`src/rtl/wb_stage.sv`:
```
// Write-back stage: MEM/WB pipeline register, load extraction/extension,
// register-file write data select and retired-instruction counter. WB_LOAD_EXT_EN enables sub-word loads.
module wb_stage #(
  parameter int unsigned CNT_W = 32
) (
  input  logic             clk,
  input  logic             rst,
  input  logic [1:0]       WB,
  input  logic             valid_in,
  input  logic             stall,
  input  logic             flush,
  input  logic [2:0]       funct3,
  input  logic [4:0]       rd,
  input  logic [31:0]      result,
  input  logic [31:0]      R_DATA,
  output logic             reg_write,
  output logic [4:0]       rd_out,
  output logic [31:0]      W_DATA,
  output logic [CNT_W-1:0] retired
);

  logic             valid_q, valid_d;
  logic             reg_wr_q, reg_wr_d;
  logic             mem_to_reg_q, mem_to_reg_d;
  logic [4:0]       rd_q, rd_d;
  logic [31:0]      result_q, result_d;
  logic [31:0]      r_data_q, r_data_d;
  logic [CNT_W-1:0] retired_q, retired_d;
  logic             load_en;
  logic [31:0]      load_data;

  assign load_en = !flush && !stall;

  // Flush only kills the control bits; the data fields simply hold.
  always_comb begin
    valid_d      = valid_q;
    reg_wr_d     = reg_wr_q;
    mem_to_reg_d = mem_to_reg_q;
    rd_d         = rd_q;
    result_d     = result_q;
    r_data_d     = r_data_q;
    if (flush) begin
      valid_d      = 1'b0;
      reg_wr_d     = 1'b0;
      mem_to_reg_d = 1'b0;
    end else if (!stall) begin
      valid_d      = valid_in;
      reg_wr_d     = WB[1];
      mem_to_reg_d = WB[0];
      rd_d         = rd;
      result_d     = result;
      r_data_d     = R_DATA;
    end
  end

  always_comb begin
    retired_d = retired_q;
    if (load_en && valid_in) begin
      retired_d = retired_q + CNT_W'(1);
    end
  end

  always_ff @(posedge clk) begin
    if (rst) begin
      valid_q      <= 1'b0;
      reg_wr_q     <= 1'b0;
      mem_to_reg_q <= 1'b0;
      rd_q         <= 5'd0;
      result_q     <= 32'd0;
      r_data_q     <= 32'd0;
      retired_q    <= '0;
    end else begin
      valid_q      <= valid_d;
      reg_wr_q     <= reg_wr_d;
      mem_to_reg_q <= mem_to_reg_d;
      rd_q         <= rd_d;
      result_q     <= result_d;
      r_data_q     <= r_data_d;
      retired_q    <= retired_d;
    end
  end

`ifdef WB_LOAD_EXT_EN
  logic [2:0]  funct3_q, funct3_d;
  logic [7:0]  byte_sel;
  logic [15:0] half_sel;

  always_comb begin
    funct3_d = funct3_q;
    if (load_en) begin
      funct3_d = funct3;
    end
  end

  always_ff @(posedge clk) begin
    if (rst) begin
      funct3_q <= 3'd0;
    end else begin
      funct3_q <= funct3_d;
    end
  end

  always_comb begin
    byte_sel = r_data_q[7:0];
    unique case (result_q[1:0])
      2'b00: byte_sel = r_data_q[7:0];
      2'b01: byte_sel = r_data_q[15:8];
      2'b10: byte_sel = r_data_q[23:16];
      2'b11: byte_sel = r_data_q[31:24];
      default: byte_sel = r_data_q[7:0];
    endcase
    // Halfword lane comes from result[1] only; misaligned halves are not trapped.
    half_sel = result_q[1] ? r_data_q[31:16] : r_data_q[15:0];
  end

  always_comb begin
    load_data = r_data_q;
    case (funct3_q)
      3'b000:  load_data = {{24{byte_sel[7]}}, byte_sel};
      3'b100:  load_data = {24'd0, byte_sel};
      3'b001:  load_data = {{16{half_sel[15]}}, half_sel};
      3'b101:  load_data = {16'd0, half_sel};
      default: load_data = r_data_q;
    endcase
  end
`else
  logic unused_funct3;
  assign unused_funct3 = ^funct3;
  assign load_data     = r_data_q;
`endif

  assign reg_write = valid_q && reg_wr_q && (rd_q != 5'd0);
  assign rd_out    = rd_q;
  assign W_DATA    = mem_to_reg_q ? load_data : result_q;
  assign retired   = retired_q;

endmodule

```
`config.mk`:
```
export PLATFORM = ihp-sg13g2
export DESIGN_NAME = wb_stage
export DESIGN_NICKNAME = d
export VERILOG_FILES = /design/src/rtl/wb_stage.sv
export SDC_FILE = /design/constraint.sdc
export NUM_CORES = 1
export LEC_CHECK = 0
export ABC_AREA = 1
export BUFFER_PORTS_ARGS = -buffer_cell sg13g2_buf_2
export CAP_MARGIN = 20
export CORE_MARGIN = 17
export CORE_UTILIZATION = 50
export DETAILED_ROUTE_END_ITERATION = 8
export HOLD_SLACK_MARGIN = 0.08
export PLACE_DENSITY = 0.78
export SYNTH_ARGS = -nofsm -noshare
export SYNTH_HDL_FRONTEND = slang
export SYNTH_SLANG_ARGS = --single-unit
```
`constraint.sdc`:
```
create_clock -name clk -period 3.3 [get_ports clk]
set_input_delay 0.165 -clock clk [delete_from_list [all_inputs] [get_ports clk]]
set_output_delay 0.165 -clock clk [all_outputs]
set_load 0.005 [all_outputs]
```
### Word-level counts from Yosys, hierarchy flattened

Index checks and enable logic that the tools add are counted.

| word-level totals | value |
|---|---|
| output and inout bits | 70 |
| register bits after elaboration | 104 |
| bits of input ports | 79 |
| logic and storage cells | 20 |

| cells by class | value |
|---|---|
| muxes and demuxes | 1 |
| reduce and logical (&&, ||, !) cells | 9 |
| add/subtract/negate cells | 1 |
| bitwise operators | 2 |

Operator list:

| cell | count |
|---|---|
| $add A32 B1 Y32 const B | 1 |
| $mux W32 | 1 |
| $reduce_bool A5 Y1 | 1 |
| $logic_and A1 B1 Y1 | 4 |
| $logic_not A1 Y1 | 2 |
| $not A1 Y1 | 2 |
| $reduce_and A2 Y1 | 1 |
| $reduce_or A2 Y1 | 1 |

### Depth between registers and ports, before layout

Gate-level depths: netlist (run 1).

| depth | value |
|---|---|
| depth after elaboration | 3 |
| mapped depth | 14 |
| gate-level depth less buffers | 13 |

### Worst setup path after synthesis (run 1)

No wires, ideal clock.

| path | value |
|---|---|
| kind | input port to flip-flop |
| start point | input stall |
| end point | register retired_q[18], in the netlist retired[18] |
| arrival time | 1.309 ns |
| required time | 3.178 ns |
| slack | 1.869 ns |
| cell stages on the path | 12 |
| path buffers | 1 |
| setup time | 0.122 ns |
| cells stage by stage | nor2_2 > buf_2 > nand2_2 > nor3_2 > nand2_2 > nor3_2 > nand2_2 > nor2b_2 > nand4_1 > nor3_2 > a21oi_1 > nor2_1 |

| on the way | value |
|---|---|
| cells in the longest elaborated chain, start to end | 3 |

Ends and longest elaborated chain:

| element | line | text |
|---|---|---|
| start, declared | 10 | `input logic stall,` |
| $logic_not A1 Y1 | n/a |  |
| $logic_and A1 B1 Y1 | 32 | `assign load_en = !flush && !stall;` |
| $logic_and A1 B1 Y1 | 58 | `if (load_en && valid_in) begin` |
| end signal, assigned | 79 | `retired_q <= retired_d;` |
| end, declared | 28 | `logic [CNT_W-1:0] retired_q, retired_d;` |

No other way between the ends.
A chain may end at the register's enable or synchronous reset.

### Final worst setup path (run 1)

| path | value |
|---|---|
| start point | register retired_q[17], in the netlist retired[17] |
| end point | register retired_q[31], in the netlist retired[31] |

| on the way | value |
|---|---|
| cells in the longest elaborated chain, start to end | 1 |

Ends and longest elaborated chain:

| element | line | text |
|---|---|---|
| $add A32 B1 Y32 | 59 | `retired_d = retired_q + CNT_W'(1);` |

No other way between the ends.

==> impl_metrics.py, run 1 <==
metrics = {
    "clock_network": {
        "clk_latency_ps": 330,
        "ctsHtreeMaxLevel": 4,
        "cts_tree": "built",
        "root_buffer": "buf_4",
        "cts_sinks": 104,
        "cts_resized": 0,
        "cts_made_buffers": 17,
        "cts_max_path_buffers": 2,
        "clk_pin_slew_ps": 40,
    },
    "worst_hold_path": {
        "worstHoldPathType": "in2reg",
        "hold_path_end": "retired[3]",
        "min_from": "flush",
        "holdPathStages": 6,
    },
    "final_layout": {
        "area_growth_pct": 43.0,
        "final_util": 0.744,
        "layout_common_cells": "145 x buf_2, 107 x inv_1, 104 x dfrbpq_1, 104 x tiehi, 79 x a21oi_1",
        "antenna_cells": 0,
        "layout.nets": 970,
        "drive_above_1_share": 0.194,
        "fillers": 739,
        "multi_input_area_sq_um": 2980,
        "register_area_sq_um": 5090,
        "final_common_cell": "buf_2",
        "fin_area_sq_um": 12700,
    },
    "critical_path": {
        "rr_startpoint": "retired[17]",
        "worst_ep_required_time_ps": 3520,
        "slowest_delay_ps": 230,
        "path_class": "reg2reg",
        "cp_slowest_cell": "dfrbpq_1",
        "critPathMaxFanout": 6,
        "cp-startpoint": "retired[17]",
        "cp-end-kind": "flip-flop",
        "r2r-end": "retired[31]",
        "startpoint_type": "flip-flop",
        "worstRegToRegCells": 10,
        "rrSetupSlack_ps": 1590,
        "cp_cell_sequence": "nand2_1, nor2_1, nand3_1, nor3_2, nand4_1, nor2_1, nand2_1, nor3_2, nand3_1, nor2b_1",
        "arrival_ps": 1930,
    },
    "sta": {
        "max_freq_mhz": 585,
        "slew_headroom": 0.884,
        "final.period_utilization": 0.518,
        "setup_tns_ps": 0,
        "rsz0062_at_grt": "no",
        "drv_slew": 0,
        "period_minus_slack_ps": 1710,
        "worstMarginPinSlew_ps": 292,
        "fin_skew_ps": 3.87,
        "setup_violations": 0,
        "hold_viol": 0,
        "holdWs_ps": 156,
        "drv_fanout": 1,
        "setup_ws_ps": 1590,
    },
    "floorplanning": {
        "rows": 34,
        "die_x_um": 167,
        "die-area_sq_um": 27900,
        "ios": 149,
        "taps": 0,
        "fp.dieH_um": 167,
        "start_util": 0.520,
        "core_sq_um": 17000,
    },
    "grt": {
        "use_metal4": 0.00375,
        "use_metal2": 0.270,
        "grt_busiest_layer": "Metal2",
        "grt_usage": 0.0979,
        "grt_max_degree": 17,
        "grt_pass1_wl_um": 31500,
        "grt_antenna_before_repair": 0,
        "gr-total-overflow": 0,
        "grt_pass1_vias": 4762,
        "use_metal3": 0.135,
    },
    "logic_synthesis": {
        "syn_area_sq_um": 8850,
        "synth_top_area_frac": 0.575,
        "ys_ff_latch": 104,
        "yosysTopAreaCell": "dfrbpq_1",
        "synth_warnings": 1,
        "syn_avg_cell_area_sq_um": 16.5,
        "synth_cells": 538,
        "synth_cell_types": 23,
        "ys_seq_area_frac": 0.575,
        "dominantRegCellSynth": "dfrbpq_1",
        "synthTopCellsByArea": "dfrbpq_1 58%, a21oi_1 8.1%, o21ai_1 7.5%",
    },
    "detailed_routing": {
        "wire_per_inst_um": 21.9,
        "drc": 0,
        "wirelength_um": 19600,
        "antenna_left": 0,
        "metal2_length_um": 11200,
        "drt-vias-per-instance": 5.04,
        "routed-wl-metal4_um": 714,
        "drtPass1Iterations": 4,
        "drtIter0Drc": 232,
        "metal3WireLength_um": 7730,
        "vias": 4521,
    },
    "place": {
        "dp_hpwl_um": 14100,
        "gp_congestion": 0.540,
        "post-place-ws_ps": 1570,
        "postPlaceCellArea_sq_um": 11000,
        "numPortBuffers": 145,
    },
    "pwr": {
        "ir_worst_vdd_mv": 3.72,
        "power_leakage_nw": 365,
        "p_per_area_nw_per_um2": 213,
    },
    "run": {
        "maxCapViolCount": 0,
    },
    "outcome": {
        "outcome": "finished with violations",
        "violations": "max-fanout violations",
    },
}
## metrics by stage
stage / power, W / cells
after floorplan: 0.00190 / 641
after global placement: 0.00197 / 796
after detailed placement: 0.00198 / 796
after CTS: 0.00271 / 897
after global routing: 0.00279 / 897
final: 0.00270 / 897
## final cells by class
class	count	share of cell area
clock inverter	8	0.00344
clock buffer	17	0.0309
inverter	100	0.0431
timing repair buffer	262	0.225
tie	104	0.0596
sequential	104	0.402
multi-input combinational	302	0.235
## synthesized netlist by cell type, types with 2 or more instances
library cell,n
nor2_1,40
nand2_1,28
nand4_1,4
inv_1,99
nor3_2,5
and2_1,2
buf_1,30
dfrbpq_1,104
and3_1,2
a21oi_1,79
nor3_1,26
mux2_1,32
nand3_1,2
nor2b_1,2
o21ai_1,73
nand2_2,3
## worst max path at each step
stage	endpoint	slack, ps	depth (start not counted)
detailed placement	retired[14]	1570	14
floorplan	retired[18]	1870	12
global route	retired[31]	1400	10
finish	retired[31]	1590	10
CTS	W_DATA[25]	1560	5
global placement	retired[17]	1660	13
## report_power, final
| part | total [W] | switching [W] | internal (W) |
|---|---|---|---|
| logic | 0.000237 | 0.000107 | 0.000130 |
| registers | 0.00179 | 0.0000201 | 0.00177 |
| clock network | 0.000676 | 0.000303 | 0.000373 |
## flip-flops by register name (all words and copies together), names as in the netlist
signal	cells
result_q	32
reg_wr_q	1
load_data	32
valid_q	1
retired	32
mem_to_reg_q	1
rd_out	5
## layer usage
layer | share of wire | vias up
Metal5 | 0 | -
Metal4 | 0.036 | 0
Metal3 | 0.39 | 110
Metal2 | 0.57 | 1964
Metal1 | - | 2447
## repair_timing
item,CTS,global route
setup endpoints to repair,0,0
setup buffers,0,0
hold endpoints to repair,74,0
hold buffers,76,0
## kinds of logic (layout without fill, tap and decap cells)
logic type,count (synthesis),after routing,share of synthesized area
flops,104,104,0.575
simple gates,117,117,0.114
other cells,1,104,0.000820
compound gates,153,153,0.157
buf+inv,131,387,0.0873
mux,32,32,0.0656
## worst max-delay path, delay by kind of cell, from the launching register on
kind             cells  cell delay, ps
DFF                  1             230
and+or+nand+nor     10            1370
No activity file was read; power rests on OpenSTA's default activity.
==> run 2: changes to the inputs <==
CORE_UTILIZATION = 48   (was 50)
clock period = 1.39 ns   (was 3.3 ns; I/O delays follow)
==> impl_metrics.py, run 2 (same netlist as run 1, synthesis figures left out) <==
metrics = {
    "sta": {
        "drv_slew": 0,
        "setup_tns_ps": 0,
        "drv_fanout": 1,
        "max_freq_mhz": 725,
        "worstMarginPinSlew_ps": 264,
        "holdWs_ps": 98.8,
        "fin_skew_ps": 3.13,
        "period_minus_slack_ps": 1380,
        "hold_viol": 0,
        "slew_headroom": 0.895,
        "setup_violations": 0,
        "rsz0062_at_grt": "yes",
        "final.period_utilization": 0.992,
    },
    "clock_network": {
        "cts_sinks": 104,
        "clk_pin_slew_ps": 40,
        "cts_tree": "built",
        "clk_latency_ps": 330,
        "root_buffer": "buf_4",
        "cts_made_buffers": 17,
        "cts_max_path_buffers": 2,
        "ctsHtreeMaxLevel": 4,
    },
    "floorplanning": {
        "fp.dieH_um": 170,
        "start_util": 0.494,
        "die-area_sq_um": 28800,
        "core_sq_um": 17900,
        "ios": 149,
        "die_x_um": 170,
        "taps": 0,
        "rows": 35,
    },
    "critical_path": {
        "arrival_ps": 1590,
        "critPathMaxFanout": 2,
        "cp.buffers_inverters": 1,
        "cp_slowest_cell": "dfrbpq_1",
        "crit_top_cell": "nor3_2",
        "cp_cell_sequence": "nand2_2, nor3_2, nand2_2, nor3_2, nand4_1, buf_2, nor3_2, nand4_1, nand2_1, nand2_1, nor2b_1",
        "path_class": "reg2reg",
        "startpoint_type": "flip-flop",
        "worst_ep_required_time_ps": 1600,
        "cp_top_family": "simple AND/OR/NAND/NOR gates",
        "slowest_delay_ps": 200,
        "cp-end-kind": "flip-flop",
    },
    "final_layout": {
        "layout_common_cells": "153 x buf_2, 106 x inv_1, 104 x tiehi",
        "fin_area_sq_um": 13200,
        "fillers": 778,
        "antenna_cells": 0,
        "drive_above_1_share": 0.236,
        "area_growth_pct": 49.5,
        "final_common_cell": "buf_2",
        "layout.nets": 1021,
        "final_cells": 948,
    },
    "place": {
        "dp_hpwl_um": 14900,
        "placedCellCount": 829,
        "gp_congestion": 0.559,
        "numPortBuffers": 145,
        "postPlaceCellArea_sq_um": 11200,
    },
    "run": {
        "maxCapViolCount": 0,
    },
    "pwr": {
        "p_per_area_nw_per_um2": 486,
        "power_leakage_nw": 391,
        "ir_worst_vdd_mv": 5.48,
    },
    "detailed_routing": {
        "drc": 0,
        "drtIter0Drc": 266,
        "drtPass1Iterations": 4,
        "drt-vias-per-instance": 5.15,
        "vias": 4880,
        "wire_per_inst_um": 22.4,
        "antenna_left": 0,
        "wirelength_um": 21200,
    },
    "grt": {
        "grt_pass1_wl_um": 32500,
        "grt_antenna_before_repair": 0,
        "grt_usage": 0.0980,
        "grt_pass1_vias": 4901,
        "grt_max_degree": 17,
        "gr-total-overflow": 0,
    },
    "outcome": {
        "outcome": "finished with violations",
        "violations": "max-fanout violations",
    },
    "worst_hold_path": {
        "worstHoldPathType": "in2reg",
    },
}
[run 2: cell count changes in the layout (fill, tap and decap cells not counted), moves of 8 or more]
cell and change:
dfrbpq_2 +10, buf_1 +39, nand2_2 +15, nand2_1 -15, dfrbpq_1 -10, buf_2 +8
[run 2: cell type report]
cell class | instances | area (sq um) | share of cell area
Sequential cell | 104 | 5110 | 0.386
Timing Repair Buffer | 313 | 3280 | 0.248
Multi-Input combinational cell | 302 | 3100 | 0.234
Tie cell | 104 | 755 | 0.0570
Inverter | 100 | 548 | 0.0414
Clock buffer | 17 | 392 | 0.0296
Clock inverter | 8 | 43.5 | 0.00329
[run 2: timing repair]
| action | CTS | global route |
|---|---|---|
| resized for setup | 3 | 39 |
| setup buffers | 6 | 10 |
| hold buffers | 78 | 0 |
| pin swaps | 5 | 15 |
| endpoints found under the setup margin | 2 | 33 |
| endpoints found under the hold margin | 78 | 0 |
| gates cloned | 0 | 0 |
[run 2: path summary, 6_finish.rpt]
path                    start            end  slack [ps]  depth (start not counted)
hold / removal          flush  load_data[10]         100                          4
setup / recovery   retired[9]    retired[31]          10                         11
hold reg to reg   retired[24]    retired[24]         320                          2
setup reg to reg   retired[9]    retired[31]          10                         11
[run 2: stage by stage]
step / worst slack, ps / utilization / power (W)
6_report: 11.0 / 0.739 / 0.00643
5_1_grt: -136 / 0.739 / 0.00664
4_1_cts: 2.28 / 0.726 / 0.00645
3_5_place_dp: -26.3 / 0.628 / 0.00471
3_3_place_gp: 11.2 / 0.628 / 0.00469
2_1_floorplan: 9.00 / - / 0.00450
[run 2: power breakdown]
part           total (W)  internal [W]  switching (W)
Combinational   0.000580      0.000317       0.000264
Clock            0.00161      0.000885       0.000720
Sequential       0.00425       0.00420      0.0000501
[run 2: tightest hold or removal path: cells and delay by family]
| kind | cells | cell delay (ps) |
|---|---|---|
| AO/OA/AOI/OAI | 1 | 80 |
| AND/OR/NAND/NOR | 1 | 40 |
| buffers and inverters | 2 | 180 |
[run 2: routing by layer]
metal | routed length, um | up-vias | track usage
Metal1 | - | 2549 | -
Metal2 | 12200 | 2181 | 0.265
Metal3 | 8250 | 144 | 0.139
Metal4 | 759 | 6 | 0.00363
Metal5 | 15 | - | 0
==> run 3: changes to the inputs <==
CORE_UTILIZATION = 50   (was 48)
clock period = 1.4 ns   (was 1.39 ns; I/O delays follow)
==> impl_metrics.py, run 3 (same netlist as run 1, synthesis figures left out) <==
metrics = {
    "critical_path": {
        "rrSetupSlack_ps": 0,
        "r2r-end": "retired[18]",
        "cp_top_family": "simple AND/OR/NAND/NOR gates",
        "path_class": "in2reg",
        "cp.buffers_inverters": 3,
        "arrival_ps": 1630,
        "cp-end-kind": "flip-flop",
        "rr_startpoint": "retired[2]",
        "slowest_delay_ps": 350,
        "cp_cell_sequence": "dlygate4sd3_1, buf_2, nand2_2, nor3_2, nand2_2, nor3_2, nand2_2, nor2b_2, nand4_1, buf_2, nor3_2, a21oi_1, nor2_1",
        "worst_ep_required_time_ps": 1610,
        "cp_slowest_cell": "dlygate4sd3_1",
        "worstRegToRegCells": 11,
        "critPathMaxFanout": 5,
        "startpoint_type": "primary input",
    },
    "run": {
        "maxCapViolCount": 0,
    },
    "pwr": {
        "p_sw_frac": 0.159,
        "total_power_w": 0.00638,
        "p_comb_frac": 0.091,
        "p_per_area_nw_per_um2": 484,
        "p_switching_w": 0.00102,
        "power_frac_seq": 0.661,
        "p_int_w": 0.00536,
        "power_leakage_nw": 339,
        "pwr-share-clk": 0.248,
        "ir_worst_vdd_mv": 11.2,
    },
    "grt": {
        "grt_pass1_vias": 4964,
        "grt_antenna_before_repair": 0,
        "grt_usage": 0.0999,
        "grt_pass1_wl_um": 32200,
        "gr-total-overflow": 0,
        "grt_max_degree": 17,
    },
    "worst_hold_path": {
        "holdPathStages": 7,
        "min_from": "flush",
        "worstHoldPathType": "in2reg",
        "hold_path_end": "retired[3]",
    },
    "final_layout": {
        "antenna_cells": 0,
        "layout.nets": 1018,
        "fillers": 712,
        "drive_above_1_share": 0.228,
        "layout_common_cells": "150 x buf_2, 104 x inv_1, 104 x tiehi",
        "final_util": 0.775,
        "final_common_cell": "buf_2",
        "area_growth_pct": 49.0,
    },
    "outcome": {
        "outcome": "finished with violations",
        "violations": "max-fanout violations, negative setup slack",
    },
    "detailed_routing": {
        "wirelength_um": 20800,
        "vias": 4776,
        "drc": 0,
        "wire_per_inst_um": 22.0,
        "antenna_left": 0,
        "drtPass1Iterations": 4,
        "drtIter0Drc": 231,
        "drt-vias-per-instance": 5.05,
    },
    "sta": {
        "final.period_utilization": 1.01,
        "holdWs_ps": 138,
        "setup_ws_ps": -11.2,
        "drv_slew": 0,
        "max_freq_mhz": 709,
        "hold_viol": 0,
        "setup_violations": 3,
        "fin_skew_ps": 3.78,
        "setup_tns_ps": -12.4,
        "period_minus_slack_ps": 1410,
        "rsz0062_at_grt": "yes",
        "worstMarginPinSlew_ps": 234,
        "drv_fanout": 1,
        "slew_headroom": 0.906,
    },
    "floorplanning": {
        "die_x_um": 167,
        "ios": 149,
        "rows": 34,
        "start_util": 0.520,
        "core_sq_um": 17000,
        "fp.dieH_um": 167,
        "die-area_sq_um": 27900,
        "taps": 0,
    },
    "clock_network": {
        "root_buffer": "buf_4",
        "cts_max_path_buffers": 2,
        "cts_tree": "built",
        "cts_made_buffers": 17,
        "clk_pin_slew_ps": 40,
        "ctsHtreeMaxLevel": 4,
        "clk_latency_ps": 340,
        "cts_sinks": 104,
    },
    "place": {
        "gp_congestion": 0.551,
        "numPortBuffers": 145,
        "dp_hpwl_um": 14500,
        "post-place-ws_ps": -22.0,
    },
}
==> run 3: cell types whose count changed in the layout (fill, tap and decap cells not counted), moves of 2 or more <==
cell,change
a21oi_1,+2
a21oi_2,-2
buf_2,-3
dfrbpq_1,+3
dfrbpq_2,-3
inv_1,-2
nand2_1,+3
nand2_2,-3
nor2_1,-2
nor2_2,+2
==> run 3: worst max path at each step <==
stage | startpoint | end | slack [ps] | depth (start not counted)
2_1_floorplan | retired[17] | retired[31] | 20 | 10
3_3_place_gp | retired[18] | retired[31] | 20 | 10
3_5_place_dp | retired[18] | retired[31] | -20 | 10
4_1_cts | retired[10] | retired[31] | 9 | 11
5_1_grt | retired[2] | retired[18] | -150 | 11
6_report | valid_in | retired[18] | -10 | 13
==> run 3: power groups by stage <==
stage / clock (W) / combinational [W] / sequential, W
after detailed placement: 0 / 0.000419 / 0.00426
after global placement: 0 / 0.000409 / 0.00425
after CTS: 0.00162 / 0.000553 / 0.00421
after floorplan: 0 / 0.000227 / 0.00424
final: 0.00158 / 0.000580 / 0.00422
after global routing: 0.00172 / 0.000633 / 0.00422
==> run 3: through the flow <==
| stage | area [sq um] | cells |
|---|---|---|
| floorplan | 9600 | 641 |
| global placement | 11200 | 828 |
| detailed placement | 11200 | 828 |
| CTS | 13000 | 936 |
| global route | 13200 | 945 |
| finish | 13200 | 945 |
==> run 3: area by class of cell <==
| type | count | area [sq um] | area share |
|---|---|---|---|
| clock inverter | 8 | 43.5 | 0.00330 |
| timing repair buffer | 310 | 3260 | 0.247 |
| sequential | 104 | 5110 | 0.387 |
| clock buffer | 17 | 392 | 0.0297 |
| inverter | 100 | 555 | 0.0421 |
| multi-input combinational | 302 | 3080 | 0.234 |
| tie | 104 | 755 | 0.0572 |
==> run 3: worst min-delay path, cell delays in order <==
cell     delay, ps
buf_2           70
nor2_2          40
nand2_2         40
nor3_2          40
buf_1           70
nor2_1          60
nor3_1          40
==> run 3: repair_timing <==
item	in CTS	in global routing
gates resized for setup	1	36
endpoints found under the hold margin	77	0
setup endpoints to repair	1	15
hold buffers	79	0
setup buffers	4	9
pin swaps	5	14
==> run 3: per-layer routing <==
metal	wire length, um	global-route usage	share of wire	vias to the layer above
Metal5	0	0	0	-
Metal4	671	0.000979	0.032	0
Metal3	8360	0.147	0.40	117
Metal2	11800	0.267	0.57	2117
Metal1	-	-	-	2542
